$ cat src/rtl/mat_pkg.sv
// Shared definitions for the 5x5 x 8-bit matrix add/subtract subsystem.
package mat_pkg;

    localparam int ELEM_W   = 8;
    localparam int ELEM_CNT = 25;
    localparam int MAT_W    = ELEM_W * ELEM_CNT;

    // 3'b010..3'b111 are reserved for future multiply/transpose commands.
    localparam logic [2:0] OP_ADD = 3'b000;
    localparam logic [2:0] OP_SUB = 3'b001;

    typedef enum logic [1:0] {
        IDLE = 2'd0,
        EXEC = 2'd1,
        DONE = 2'd2
    } state_t;

    function automatic logic op_supported(input logic [2:0] op);
        return (op == OP_ADD) || (op == OP_SUB);
    endfunction

endpackage

$ cat src/rtl/matrix_op_sequencer.sv
// Command-level controller for the matrix add/subtract datapath: accepts one
// command, drives the datapath operands, waits out its latency, and holds the
// captured result behind a done/ack handshake.
module matrix_op_sequencer
    import mat_pkg::*;
#(
    parameter int MAT_W      = mat_pkg::MAT_W,
    parameter int DP_LATENCY = 1,
    parameter int CNT_W      = 4
) (
    input  logic             clk,
    input  logic             rst_n,
    input  logic             start,
    input  logic [2:0]       op,
    input  logic [MAT_W-1:0] mat_a_in,
    input  logic [MAT_W-1:0] mat_b_in,
    input  logic             ack,
    output logic             busy,
    output logic             done,
    output logic [MAT_W-1:0] result,
    output logic             overflow,
    output logic             err,
    output logic             cmd_drop,
    output logic [MAT_W-1:0] dp_mat_a,
    output logic [MAT_W-1:0] dp_mat_b,
    output logic             dp_select,
    input  logic [MAT_W-1:0] dp_mat_out,
    input  logic             dp_overflow
);

    state_t           state;
    state_t           state_next;
    logic [CNT_W-1:0] count;
    logic             accept;

    // A command is only taken while idle; starts anywhere else are dropped.
    assign accept = (state == IDLE) && start;

    // State register.
    always_ff @(posedge clk or negedge rst_n) begin
        if (!rst_n) begin
            state <= IDLE;
        end else begin
            state <= state_next;
        end
    end

    // Next-state logic: unsupported opcodes skip EXEC and complete at once.
    always_comb begin
        state_next = state;
        case (state)
            IDLE: begin
                if (start) begin
                    state_next = op_supported(op) ? EXEC : DONE;
                end
            end
            EXEC: begin
                if (count == '0) begin
                    state_next = DONE;
                end
            end
            DONE: begin
                if (ack) begin
                    state_next = IDLE;
                end
            end
            default: state_next = IDLE;
        endcase
    end

    // Status outputs decode directly from the state register.
    always_comb begin
        busy = (state != IDLE);
        done = (state == DONE);
    end

    // Operand latch, latency counter, result capture and sticky drop flag.
    // The counter starts at DP_LATENCY so EXEC spans DP_LATENCY+1 cycles:
    // one for the datapath's negate/mux to settle plus its output register.
    always_ff @(posedge clk or negedge rst_n) begin
        if (!rst_n) begin
            count     <= '0;
            dp_mat_a  <= '0;
            dp_mat_b  <= '0;
            dp_select <= 1'b0;
            result    <= '0;
            overflow  <= 1'b0;
            err       <= 1'b0;
            cmd_drop  <= 1'b0;
        end else begin
            if (accept) begin
                dp_mat_a  <= mat_a_in;
                dp_mat_b  <= mat_b_in;
                dp_select <= op[0];
                result    <= '0;
                overflow  <= 1'b0;
                err       <= !op_supported(op);
                cmd_drop  <= 1'b0;
                count     <= CNT_W'(DP_LATENCY);
            end else if (start) begin
                cmd_drop  <= 1'b1;
            end

            if (state == EXEC) begin
                if (count == '0) begin
                    result   <= dp_mat_out;
                    overflow <= dp_overflow;
                end else begin
                    count    <= count - 1'b1;
                end
            end
        end
    end

endmodule

$ cat config.mk
export PLATFORM = ihp-sg13g2
export DESIGN_NAME = matrix_op_sequencer
export DESIGN_NICKNAME = d
export VERILOG_FILES = /design/src/rtl/mat_pkg.sv /design/src/rtl/matrix_op_sequencer.sv
export SDC_FILE = /design/constraint.sdc
export NUM_CORES = 1
export LEC_CHECK = 0
export BUFFER_PORTS_ARGS = -buffer_cell sg13g2_buf_2
export CORE_AREA = 18 18 401 404
export CTS_CLUSTER_SIZE = 4
export DETAILED_ROUTE_END_ITERATION = 6
export DIE_AREA = 0 0 419 422
export PLACE_DENSITY = 0.58
export SLEW_MARGIN = 5
export SYNTH_ARGS = -nofsm -noshare
export SYNTH_HDL_FRONTEND = slang
export SYNTH_SLANG_ARGS = --single-unit
$ cat constraint.sdc
create_clock -name clk -period 2.7 [get_ports clk]
set_input_delay 0.135 -clock clk [delete_from_list [all_inputs] [get_ports clk]]
set_output_delay 0.135 -clock clk [all_outputs]
set_load 0.05 [all_outputs]
**Yosys cells after proc, flatten, opt, wreduce, memory -nomap -nowiden**

Cells that the tools add are included.

- Output and inout port bits: 606
- Flip-flop bits (word level): 610
- Input port bits: 608
- Word-level logic and storage cells: 41

- Reduce and logical (&&, ||, !) cells: 9
- Add/sub/neg operators: 1
- Equality and inequality tests: 6
- Multiplexer cells: 16

Operator list:

| operator | number |
|---|---|
| $mux W200 | 3 |
| $mux W4 | 3 |
| $mux W2 | 4 |
| $ne A2 B2 Y1 const B | 3 |
| $pmux W2 S3 | 1 |
| $mux W1 | 5 |
| $logic_not A4 Y1 | 1 |
| $reduce_bool A2 Y1 | 2 |
| $sub A4 B1 Y4 const B | 1 |
| $eq A3 B1 Y1 const B | 1 |
| $logic_not A3 Y1 | 1 |
| $reduce_and A3 Y1 | 1 |
| $eq A2 B1 Y1 const B | 1 |
| $eq A2 B2 Y1 const B | 1 |
| $logic_not A2 Y1 | 1 |
| $logic_and A1 B1 Y1 | 1 |
| $logic_not A1 Y1 | 1 |
| $logic_or A1 B1 Y1 | 1 |

**Depth between registers and ports, before layout**

Gate-level depths: netlist of the first run.

- Depth after elaboration: 5
- Mapped depth: 8
- Depth with buffers taken out: 3

**Worst setup path after synthesis of the first run**

Ideal clock, no wire load.

- Kind: reg2reg
- Start point: reg state[0]
- End point: reg result[100]
- Path buffers: 5
- Clock period less this slack: 1.055 ns
- Arrival: 0.937 ns
- Cell stages (with the launch flop): 9
- Required time: 2.582 ns
- Path slack: 1.645 ns
- Setup time: 0.118 ns
- Path through: dfrbpq_1 -> buf_8 -> nor2b_2 -> buf_8 -> nand3b_1 -> buf_4 -> buf_16 -> buf_16 -> mux2_1

- Longest elaborated chain between the ends: 5
- Elaborated cells between the ends (all ways): 6
- Those cells by class: eq/ne (1); mux (3); reduce/logical (2)

RTL lines:

| item | RTL line | text |
|---|---|---|
| from (decl) | matrix_op_sequencer.sv:31 | `state_t state;` |
| from (signal assigned) | matrix_op_sequencer.sv:44 | `state <= state_next;` |
| $logic_not A2 Y1 | matrix_op_sequencer.sv:37 | `assign accept = (state == IDLE) && start;` |
| $logic_and A1 B1 Y1 | matrix_op_sequencer.sv:37 |  |
| $mux W200 | matrix_op_sequencer.sv:91 | `if (accept) begin` |
| $mux W200 | matrix_op_sequencer.sv:105 | `if (count == '0) begin` |
| $mux W200 (*) | matrix_op_sequencer.sv:104 | `if (state == EXEC) begin` |
| to (signal assigned) | matrix_op_sequencer.sv:106 | `result <= dp_mat_out;` |
| to (decl) | matrix_op_sequencer.sv:20 | `output logic [MAT_W-1:0] result,` |

Every way passes the cells marked *; elsewhere a longest branch is shown, timed or not.
A chain may end at the register's enable or synchronous reset.

**Final worst setup path of the first run**

- Start point: in start
- End point: reg result[64]

- Longest elaborated chain between the ends: 4

RTL lines:

| item | RTL line | text |
|---|---|---|
| from (decl) | matrix_op_sequencer.sv:13 | `input logic start,` |
| $logic_and A1 B1 Y1 (*) | matrix_op_sequencer.sv:37 |  |
| $mux W200 (*) | matrix_op_sequencer.sv:91 |  |
| $mux W200 | matrix_op_sequencer.sv:105 |  |
| $mux W200 (*) | matrix_op_sequencer.sv:104 |  |

Marks and branches as above.

==> summary.txt, run 1 <==
Outcome
  • Run status: complete, but fails checks
  • Failing checks: max-fanout violations

Logic synthesis
  • Synth cell types: 22
  • Mapped cell area: 0.0461 mm²
  • Simple-Gate Fraction of Synth Area: 0.00484
  • Post-synth net total: 2374
  • Multiplexer share of the synthesized area: 0.238
  • Syn Area/Cell: 26.1 µm²
  • Area leader, netlist: dfrbpq_1
  • Synth Instances: 1766
  • Largest family of logic cells by synthesized area: multiplexers
  • Synth top area share: 0.649
  • Yosys warns: 1
  • Synthesis-stage register bit count: 610
  • Compound-Gate Fraction of Synth Area: 0.0408
  • Register area share after synthesis: 0.649
  • Synth top area cells: dfrbpq_1 65%, mux2_1 24%, a21oi_1 4.0%
  • XOR/XNOR share of the synthesized area: 0

Layout
  • Final std cells w/o fill: 4111
  • Fin area: 0.0791 mm²
  • Layout area overhead: 71.7%
  • Commonest non-fill, non-tap cell in the layout: buf_2
  • Share of cells above drive strength 1: 0.351
  • Filler Cell Count: 7163
  • Commonest cells after routing, fill and taps aside: 1223 x buf_2, 766 x dlygate4sd3_1, 610 x dfrbpq_1
  • Final Net Count: 4712

Die
  • I/O pin count: 1214
  • Die width: 419 µm
  • Core ar.: 0.146 mm²
  • Initial cell density of the core: 0.315
  • Die H: 422 µm
  • # rows: 101
  • Tap Cells: 0
  • Die ar.: 0.177 mm²

Pwr
  • Clock group share of total power: 0.311
  • Cell Pwr Density: 625 mW/mm²
  • Sw Share: 0.317
  • Sequential share of power: 0.379
  • Combinational Power Share: 0.310
  • Sw Pwr: 15.7 mW
  • VDD IR-drop max: 0.00799 V
  • Lkg Pwr: 5140 nW
  • Int Pwr: 33.8 mW

Critical path
  • Startpoint Class: input pin
  • CP required: 2970 ps
  • Element type at the critical path end: flip-flop
  • Crit path DAT: 2030 ps
  • Critical path class: in -> reg
  • Cell depth of the worst flop-to-flop path: 8
  • Crit Path Max Fanout: 8

STA
  • Fmax: 0.569 GHz
  • Endpoints failing setup: 0
  • Final Hold Fails: 0
  • Setup TNS: 0 ps
  • Worst hold slack: 292 ps
  • RSZ-0062 raised after global routing: no
  • Worst slew margin: 0.876
  • Pins over their fanout limit: 1
  • Layout Skew: 11.4 ps
  • Worst-Margin Slew: 312 ps
  • Final period util: 0.650
  • Final-report max-slew violation count: 0
  • Fin crit period: 1760 ps

Global routing
  • Total global-route track usage: 0.116
  • Vias in the first global route: 23748
  • Initial antenna violation count: 1
  • Pin count of the biggest net entering global routing: 17
  • Congestion Overflow GR: 0
  • First-pass GRT wire length: 224000 µm

CTS
  • Post-CTS sizing: 0
  • CTS tree: done
  • H-tree depth: 5
  • Clk pin slew, worst setup/hold paths: 20 ps
  • CTS Buf Count: 202
  • Worst-skew pair later-pin latency: 400 ps
  • Max clock buf depth: 4
  • Sink Count: 610
  • Root buffer cell: buf_16

Place
  • Post-DP HPWL: 129000 µm
  • RePlAce Congestion: 0.673
  • PortBufs: 1213
  • Dpl cells: 3134
  • Placement Cell Area: 0.0571 mm²

Drt
  • 1st-iter DRT viols: 1294
  • Vias per cell: 5.70
  • DRT Pass-1 Iters: 4
  • Wire length per cell: 42.5 µm
  • Post-route DRC: 0
  • Routed vias: 23446
  • Routed Antenna Nets: 0
  • DRT Metal2 WL: 94400 µm
  • Metal4 wire len: 5440 µm
  • Metal3 wire len: 74900 µm
  • Post-Route WL: 175000 µm

Flow run
  • Maxcap violations: 0

Hold path
  • Worst Hold Class: in -> reg
  • Min-Delay Path Depth: 3
registers in the layout (all words and copies together) (netlist names):
name / flops
dp_mat_a: 200
dp_mat_b: 200
result: 200
count: 4
state: 2
cmd_drop: 1
dp_select: 1
err: 1
overflow: 1
synth_stat cells (all sizes together):
cell    number
a21oi      203
a22oi        1
and2         2
and3         2
buf        120
dfrbpq     610
inv        202
mux2       604
nand2        1
nand2b       1
nand3        5
nand3b       2
nor2         5
nor2b        2
o21ai        3
or2          3
final cells by class:
type                    instances  area (µm²)  area share
repair buffers               2254       25600       0.323
diodes                          1        5.44   0.0000688
inverters                     202        1100      0.0139
multi-input cells             834       13100       0.165
clock inverters                 1        7.26   0.0000917
clock buffers                 209        9480       0.120
flip-flops and latches        610       29900       0.378
layer usage:
| layer | vias up | part of all wire | track usage |
|---|---|---|---|
| Metal1 | 11222 | - | - |
| Metal5 | - | 0.00029 | 0 |
| Metal4 | 2 | 0.031 | 0.00261 |
| Metal3 | 629 | 0.43 | 0.185 |
| Metal2 | 11593 | 0.54 | 0.286 |
cells by family (layout without fill, tap and decap cells):
group | count (synthesis) | count (layout)
multiplexers | 604 | 604
other | 0 | 1
buffers and inverters | 322 | 2666
AO/OA/AOI/OAI | 207 | 207
flip-flops | 610 | 610
AND/OR/NAND/NOR | 23 | 23
per-stage QoR:
stage	worst slack, ps	utilization	total power [mW]
after floorplan	1640	-	28.0
after global placement	942	0.391	32.9
after detailed placement	929	0.391	33.0
after CTS	1080	0.524	48.8
after global routing	828	0.542	50.8
final	944	0.542	49.5
worst max-delay path, cell delays in order:
cell and delay, ps:
dlygate4sd3_1 350, buf_2 140, buf_1 210, buf_1 190, buf_1 180, buf_1 180, buf_1 200, buf_1 200
a21oi_1 110, mux2_1 120
power groups by stage:
stage | clock network (mW) | logic [mW] | registers (mW)
2_1_floorplan | 0 | 4.05 | 24.0
5_1_grt | 15.9 | 15.9 | 19.0
3_3_place_gp | 0 | 14.3 | 18.6
3_5_place_dp | 0 | 14.3 | 18.6
6_report | 15.4 | 15.4 | 18.7
4_1_cts | 15.3 | 15.0 | 18.6
what timing repair did:
action / 4_1_cts / 5_1_grt
hold endpoints to repair: 604 / 170
setup buffers: 0 / 0
hold buffers: 605 / 161
worst paths after layout:
path	startpoint	end	slack, ps
max	start	result[64]	940
min	mat_b_in[72]	dp_mat_b[72]	290
max reg2reg	state[0]	dp_mat_b[102]	1010
min reg2reg	count[3]	count[3]	290
max in group asynchronous	rst_n	dp_mat_a[40]	1240
min in group asynchronous	rst_n	result[90]	520
(Power assumes the default switching activity.)
==> run 2, diff against run 1 <==
--- a/config.mk
+++ b/config.mk
@@ -10,7 +10,7 @@
 export CTS_CLUSTER_SIZE = 4
 export DETAILED_ROUTE_END_ITERATION = 6
 export DIE_AREA = 0 0 419 422
-export PLACE_DENSITY = 0.58
+export PLACE_DENSITY = 0.6
 export SLEW_MARGIN = 5
 export SYNTH_ARGS = -nofsm -noshare
 export SYNTH_HDL_FRONTEND = slang
==> constraint.sdc (replaced) <==
create_clock -name clk -period 1.6 [get_ports clk]
set_input_delay 0.08 -clock clk [delete_from_list [all_inputs] [get_ports clk]]
set_output_delay 0.08 -clock clk [all_outputs]
set_load 0.05 [all_outputs]
==> summary.txt, run 2 (synthesized netlist as in run 1, its figures left out) <==
Pwr
  • Clock group share of total power: 0.311
  • Lkg Pwr: 5220 nW
  • Sw Share: 0.311
  • Sw Pwr: 25.7 mW
  • VDD IR-drop max: 0.0437 V
  • Int Pwr: 56.9 mW
  • Combinational Power Share: 0.310
  • Sequential share of power: 0.379
  • Cell Pwr Density: 1070 mW/mm²

Drt
  • Post-Route WL: 166000 µm
  • Routed vias: 22221
  • 1st-iter DRT viols: 1280
  • Vias per cell: 5.56
  • Wire length per cell: 41.5 µm
  • Routed Antenna Nets: 0
  • DRT Pass-1 Iters: 7
  • Post-route DRC: 0

Place
  • Post-DP HPWL: 129000 µm
  • PortBufs: 1213
  • Dpl cells: 3177
  • RePlAce Congestion: 0.670

CTS
  • CTS tree: done
  • H-tree depth: 5
  • Sink Count: 610
  • Root buffer cell: buf_16
  • CTS Buf Count: 202
  • Worst-skew pair later-pin latency: 400 ps
  • Max clock buf depth: 4
  • Clk pin slew, worst setup/hold paths: 20 ps

Global routing
  • Congestion Overflow GR: 0
  • Vias in the first global route: 23953
  • First-pass GRT wire length: 225000 µm
  • Total global-route track usage: 0.116
  • Pin count of the biggest net entering global routing: 17
  • Initial antenna violation count: 0

Layout
  • Commonest cells after routing, fill and taps aside: 1241 x buf_2, 610 x dfrbpq_1, 606 x dlygate4sd3_1
  • Layout area overhead: 67.2%
  • ANT cells: 0
  • Commonest non-fill, non-tap cell in the layout: buf_2
  • Share of cells above drive strength 1: 0.369
  • Final std cells w/o fill: 3993
  • Biggest regs: dp_mat_a x200, dp_mat_b x200, result x200
  • Final Net Count: 4595

Die
  • Die ar.: 0.177 mm²
  • Initial cell density of the core: 0.315
  • # rows: 101
  • Die H: 422 µm
  • Die width: 419 µm
  • I/O pin count: 1214
  • Tap Cells: 0
  • Core ar.: 0.146 mm²

Outcome
  • Failing checks: max-fanout violations
  • Run status: complete, but fails checks

Critical path
  • FF-to-FF Start: state[0]
  • Crit Path Max Fanout: 8
  • Delay of the slowest critical-path stage: 210 ps
  • CP required: 1870 ps
  • Element type at the critical path end: flip-flop
  • Startpoint Class: flip-flop
  • CP max stage cell: dfrbpq_1
  • Delay-heaviest family, CP: buffers and inverters
  • Worst Setup SP: state[0]
  • CP bufs+invs: 5
  • Critical path class: reg -> reg
  • Crit path DAT: 1730 ps
  • CP cell instances: nor2b_2 > nand3b_1 > buf_4 > buf_4 > buf_2 > buf_1 > buf_1 > mux2_1

STA
  • Pins over their fanout limit: 1
  • Final Hold Fails: 0
  • Fin crit period: 1460 ps
  • Worst-Margin Slew: 287 ps
  • Final period util: 0.912
  • Worst slew margin: 0.885
  • Fmax: 0.685 GHz
  • Final-report max-slew violation count: 0
  • RSZ-0062 raised after global routing: no
  • Layout Skew: 9.96 ps
  • Endpoints failing setup: 0
  • Setup TNS: 0 ps

Hold path
  • Worst Hold Class: in -> async

Flow run
  • Maxcap violations: 0
## run 2: cell count changes in the layout (fill, tap and decap cells not counted)
cell / previous run / this run
buf_4: 2 / 12
buf_1: 260 / 269
buf_2: 1223 / 1241
dlygate4sd3_1: 766 / 606
antennanp: 1 / 0
buf_8: 3 / 9
## run 2: per-layer routing
layer   vias to the layer above  routed length [µm]  global-route usage
Metal5                        -                 260            0.000685
Metal4                        2                3590             0.00211
Metal3                      435               72600               0.185
Metal2                    10812               89200               0.288
Metal1                    10972                   -                   -
## run 2: layout make-up
class	count	area, µm²
Multi-Input combinational cell	834	13100
Timing Repair Buffer	2137	23500
Clock buffer	209	9480
Clock inverter	1	7.26
Fill cell	7287	69000
Sequential cell	610	29900
Inverter	202	1100
## run 2: worst register-to-register path, stage delays in order, from the launching register on
cell and delay [ps]:
dfrbpq_1 210, nor2b_2 200, nand3b_1 140, buf_4 140, buf_4 120, buf_2 100, buf_1 190, buf_1 120
mux2_1 130
## run 2: path summary, 6_finish.rpt
check | endpoint | slack, ps | cells after the start
max reg2reg | result[132] | 140 | 8
min in group clk | result[127] | 210 | 4
min | result[155] | 180 | 2
max in group asynchronous | result[177] | 870 | 4
min reg2reg | count[3] | 290 | 1
max | result[132] | 140 | 8
## run 2: repair_timing
| action | CTS | global route |
|---|---|---|
| hold buffers | 606 | 0 |
| gates resized for setup | 2 | 3 |
| endpoints found under the hold margin | 605 | 0 |
| setup buffers | 0 | 0 |
| setup endpoints to repair | 1 | 1 |
## run 2: through the flow
| stage | cell area (µm²) | power (mW) | setup slack [ps] | hold WS, ps | util |
|---|---|---|---|---|---|
| finish | 77000 | 82.7 | 140 | 180 | 0.527 |
| CTS | 77000 | 82.4 | 41.3 | 123 | 0.527 |
| global route | 77000 | 85.0 | 11.3 | 131 | 0.527 |
| global placement | 57600 | 55.6 | 209 | 272 | 0.394 |
| detailed placement | 57600 | 55.7 | 162 | 273 | 0.395 |
| floorplan | 46100 | 47.3 | 545 | 177 | - |
## run 2: power groups by stage
stage | registers, mW | logic (mW) | clock network, mW
CTS | 31.3 | 25.5 | 25.7
global placement | 31.3 | 24.4 | 0
finish | 31.4 | 25.6 | 25.7
floorplan | 40.5 | 6.84 | 0
global route | 31.8 | 26.7 | 26.5
detailed placement | 31.3 | 24.4 | 0
==> run 3, diff against run 2 <==
--- a/config.mk
+++ b/config.mk
@@ -6,11 +6,12 @@
 export NUM_CORES = 1
 export LEC_CHECK = 0
 export BUFFER_PORTS_ARGS = -buffer_cell sg13g2_buf_2
-export CORE_AREA = 18 18 401 404
+export CORE_AREA = 20 20 392 395
 export CTS_CLUSTER_SIZE = 4
 export DETAILED_ROUTE_END_ITERATION = 6
-export DIE_AREA = 0 0 419 422
-export PLACE_DENSITY = 0.6
+export DIE_AREA = 0 0 412 415
+export PLACE_DENSITY = 0.63
+export RECOVER_POWER = 25
 export SLEW_MARGIN = 5
 export SYNTH_ARGS = -nofsm -noshare
 export SYNTH_HDL_FRONTEND = slang
==> summary.txt, run 3 (synthesized netlist as in run 1, its figures left out) <==
Outcome
  • Run status: complete, but fails checks
  • Failing checks: max-fanout violations

CTS
  • Worst-skew pair later-pin latency: 420 ps
  • Sink Count: 610
  • Max clock buf depth: 4
  • Clk pin slew, worst setup/hold paths: 20 ps
  • CTS tree: done
  • Root buffer cell: buf_16
  • CTS Buf Count: 202
  • H-tree depth: 5

Critical path
  • R2R setup slack: 70 ps
  • CP max stage cell: dlygate4sd3_1
  • Worst R2R End: result[18]
  • Crit Path Max Fanout: 8
  • Worst setup path endpoint: dp_mat_b[45]
  • Worst Setup SP: rst_n
  • Delay-heaviest family, CP: buffers and inverters
  • CP required: 1820 ps
  • Instance count on the critical path: 6
  • Most used cell, CP: buf_1
  • Startpoint Class: input pin
  • Cell depth of the worst flop-to-flop path: 6
  • FF-to-FF Start: state[0]
  • Element type at the critical path end: async pin
  • CP bufs+invs: 6
  • Critical path class: in -> async
  • Delay of the slowest critical-path stage: 340 ps
  • Crit path DAT: 1750 ps
  • CP cell instances: dlygate4sd3_1 > buf_1 > buf_1 > buf_1 > buf_1 > buf_1

Drt
  • Post-Route WL: 199000 µm
  • Post-route DRC: 0
  • DRT Pass-1 Iters: 4
  • Wire length per cell: 46.1 µm
  • Routed Antenna Nets: 0
  • Routed vias: 26044
  • 1st-iter DRT viols: 2083
  • Vias per cell: 6.04

Place
  • Post-DP HPWL: 134000 µm
  • Placement Cell Area: 0.0578 mm²
  • RePlAce Congestion: 0.664
  • PortBufs: 1213

Layout
  • Commonest cells after routing, fill and taps aside: 1243 x buf_2, 912 x dlygate4sd3_1, 610 x dfrbpq_1
  • Commonest non-fill, non-tap cell in the layout: buf_2
  • Area occupied by multi-input gates: 0.0131 mm²
  • Biggest regs: dp_mat_a x200, dp_mat_b x200, result x200
  • Share of cells above drive strength 1: 0.341
  • ANT cells: 0
  • Register area: 0.0299 mm²
  • Fin area: 0.0821 mm²
  • Layout area overhead: 78.1%
  • Fin util: 0.596
  • Filler Cell Count: 6065
  • Final Net Count: 4914

Global routing
  • Total global-route track usage: 0.128
  • Congestion Overflow GR: 0
  • Pin count of the biggest net entering global routing: 17
  • First-pass GRT wire length: 237000 µm
  • Vias in the first global route: 23984
  • Initial antenna violation count: 1

Flow run
  • Maxcap violations: 0

Pwr
  • Lkg Pwr: 4540 nW
  • Cell Pwr Density: 1040 mW/mm²
  • VDD IR-drop max: 0.0230 V
  • Total power: 85.2 mW

Die
  • Core ar.: 0.138 mm²
  • Die ar.: 0.171 mm²
  • Tap Cells: 0
  • Die width: 412 µm
  • Initial cell density of the core: 0.335
  • I/O pin count: 1214
  • # rows: 98
  • Die H: 415 µm

STA
  • Worst hold slack: 243 ps
  • Layout Skew: 36.5 ps
  • Worst-Margin Slew: 317 ps
  • Pins over their fanout limit: 1
  • Endpoints failing setup: 0
  • Worst slew margin: 0.874
  • Fin crit period: 1530 ps
  • Setup TNS: 0 ps
  • RSZ-0062 raised after global routing: no
  • Final period util: 0.956
  • Fmax: 0.654 GHz
  • Final Hold Fails: 0
  • Final-report max-slew violation count: 0

Hold path
  • Worst Hold Class: in -> reg
run 3: cell types whose count changed in the layout (fill, tap and decap cells not counted), sizes merged:
| cell | change |
|---|---|
| buf | +13 |
| dlygate4sd3 | +306 |
run 3: report_power, final:
group          internal, mW  switching (mW)
combinational          9.48            17.7
sequential             28.9            2.85
clock                  18.9            7.24
total                  57.4            27.8
run 3: per-stage QoR:
stage          setup WS (ps)  std cells
2_1_floorplan            545       1766
3_3_place_gp             197       3188
3_5_place_dp             147       3189
4_1_cts                 20.7       4008
5_1_grt                 2.72       4312
6_report                71.2       4312
run 3: worst min-delay path by stage:
stage | from | endpoint | slack [ps] | cells after the start
final | dp_mat_out[99] | result[99] | 240 | 3
after global routing | dp_mat_out[83] | result[83] | 150 | 3
after CTS | mat_b_in[111] | dp_mat_b[111] | 130 | 3
after detailed placement | mat_b_in[77] | dp_mat_b[77] | 270 | 2
after global placement | mat_a_in[170] | dp_mat_a[170] | 270 | 2
after floorplan | rst_n | cmd_drop | 180 | 0
run 3: what timing repair did:
item / in CTS / in global routing
endpoints found under the hold margin: 606 / 303
hold buffers: 609 / 303
resized for setup: 0 / 3
setup buffers: 0 / 1
endpoints found under the setup margin: 0 / 2
run 3: worst reg2reg max path: cells and delay by family (launching register included):
| kind | cells | stage delay (ps) |
|---|---|---|
| buffers and inverters | 3 | 700 |
| flip-flops | 1 | 220 |
| multiplexers | 1 | 140 |
| AND/OR/NAND/NOR | 2 | 340 |
run 3: metal layers:
metal,GRT usage,routed length (µm),vias up
Metal5,0.000375,412,-
Metal3,0.205,83100,1273
Metal2,0.315,103000,13102
Metal1,-,-,11643
Metal4,0.00429,11800,26
run 3: area by class of cell:
| cell class | instances | share of cell area |
|---|---|---|
| Clock buffer | 209 | 0.116 |
| Clock inverter | 1 | 0.0000885 |
| Timing Repair Buffer | 2456 | 0.348 |
| Sequential cell | 610 | 0.364 |
| Multi-Input combinational cell | 834 | 0.159 |
| Inverter | 202 | 0.0134 |
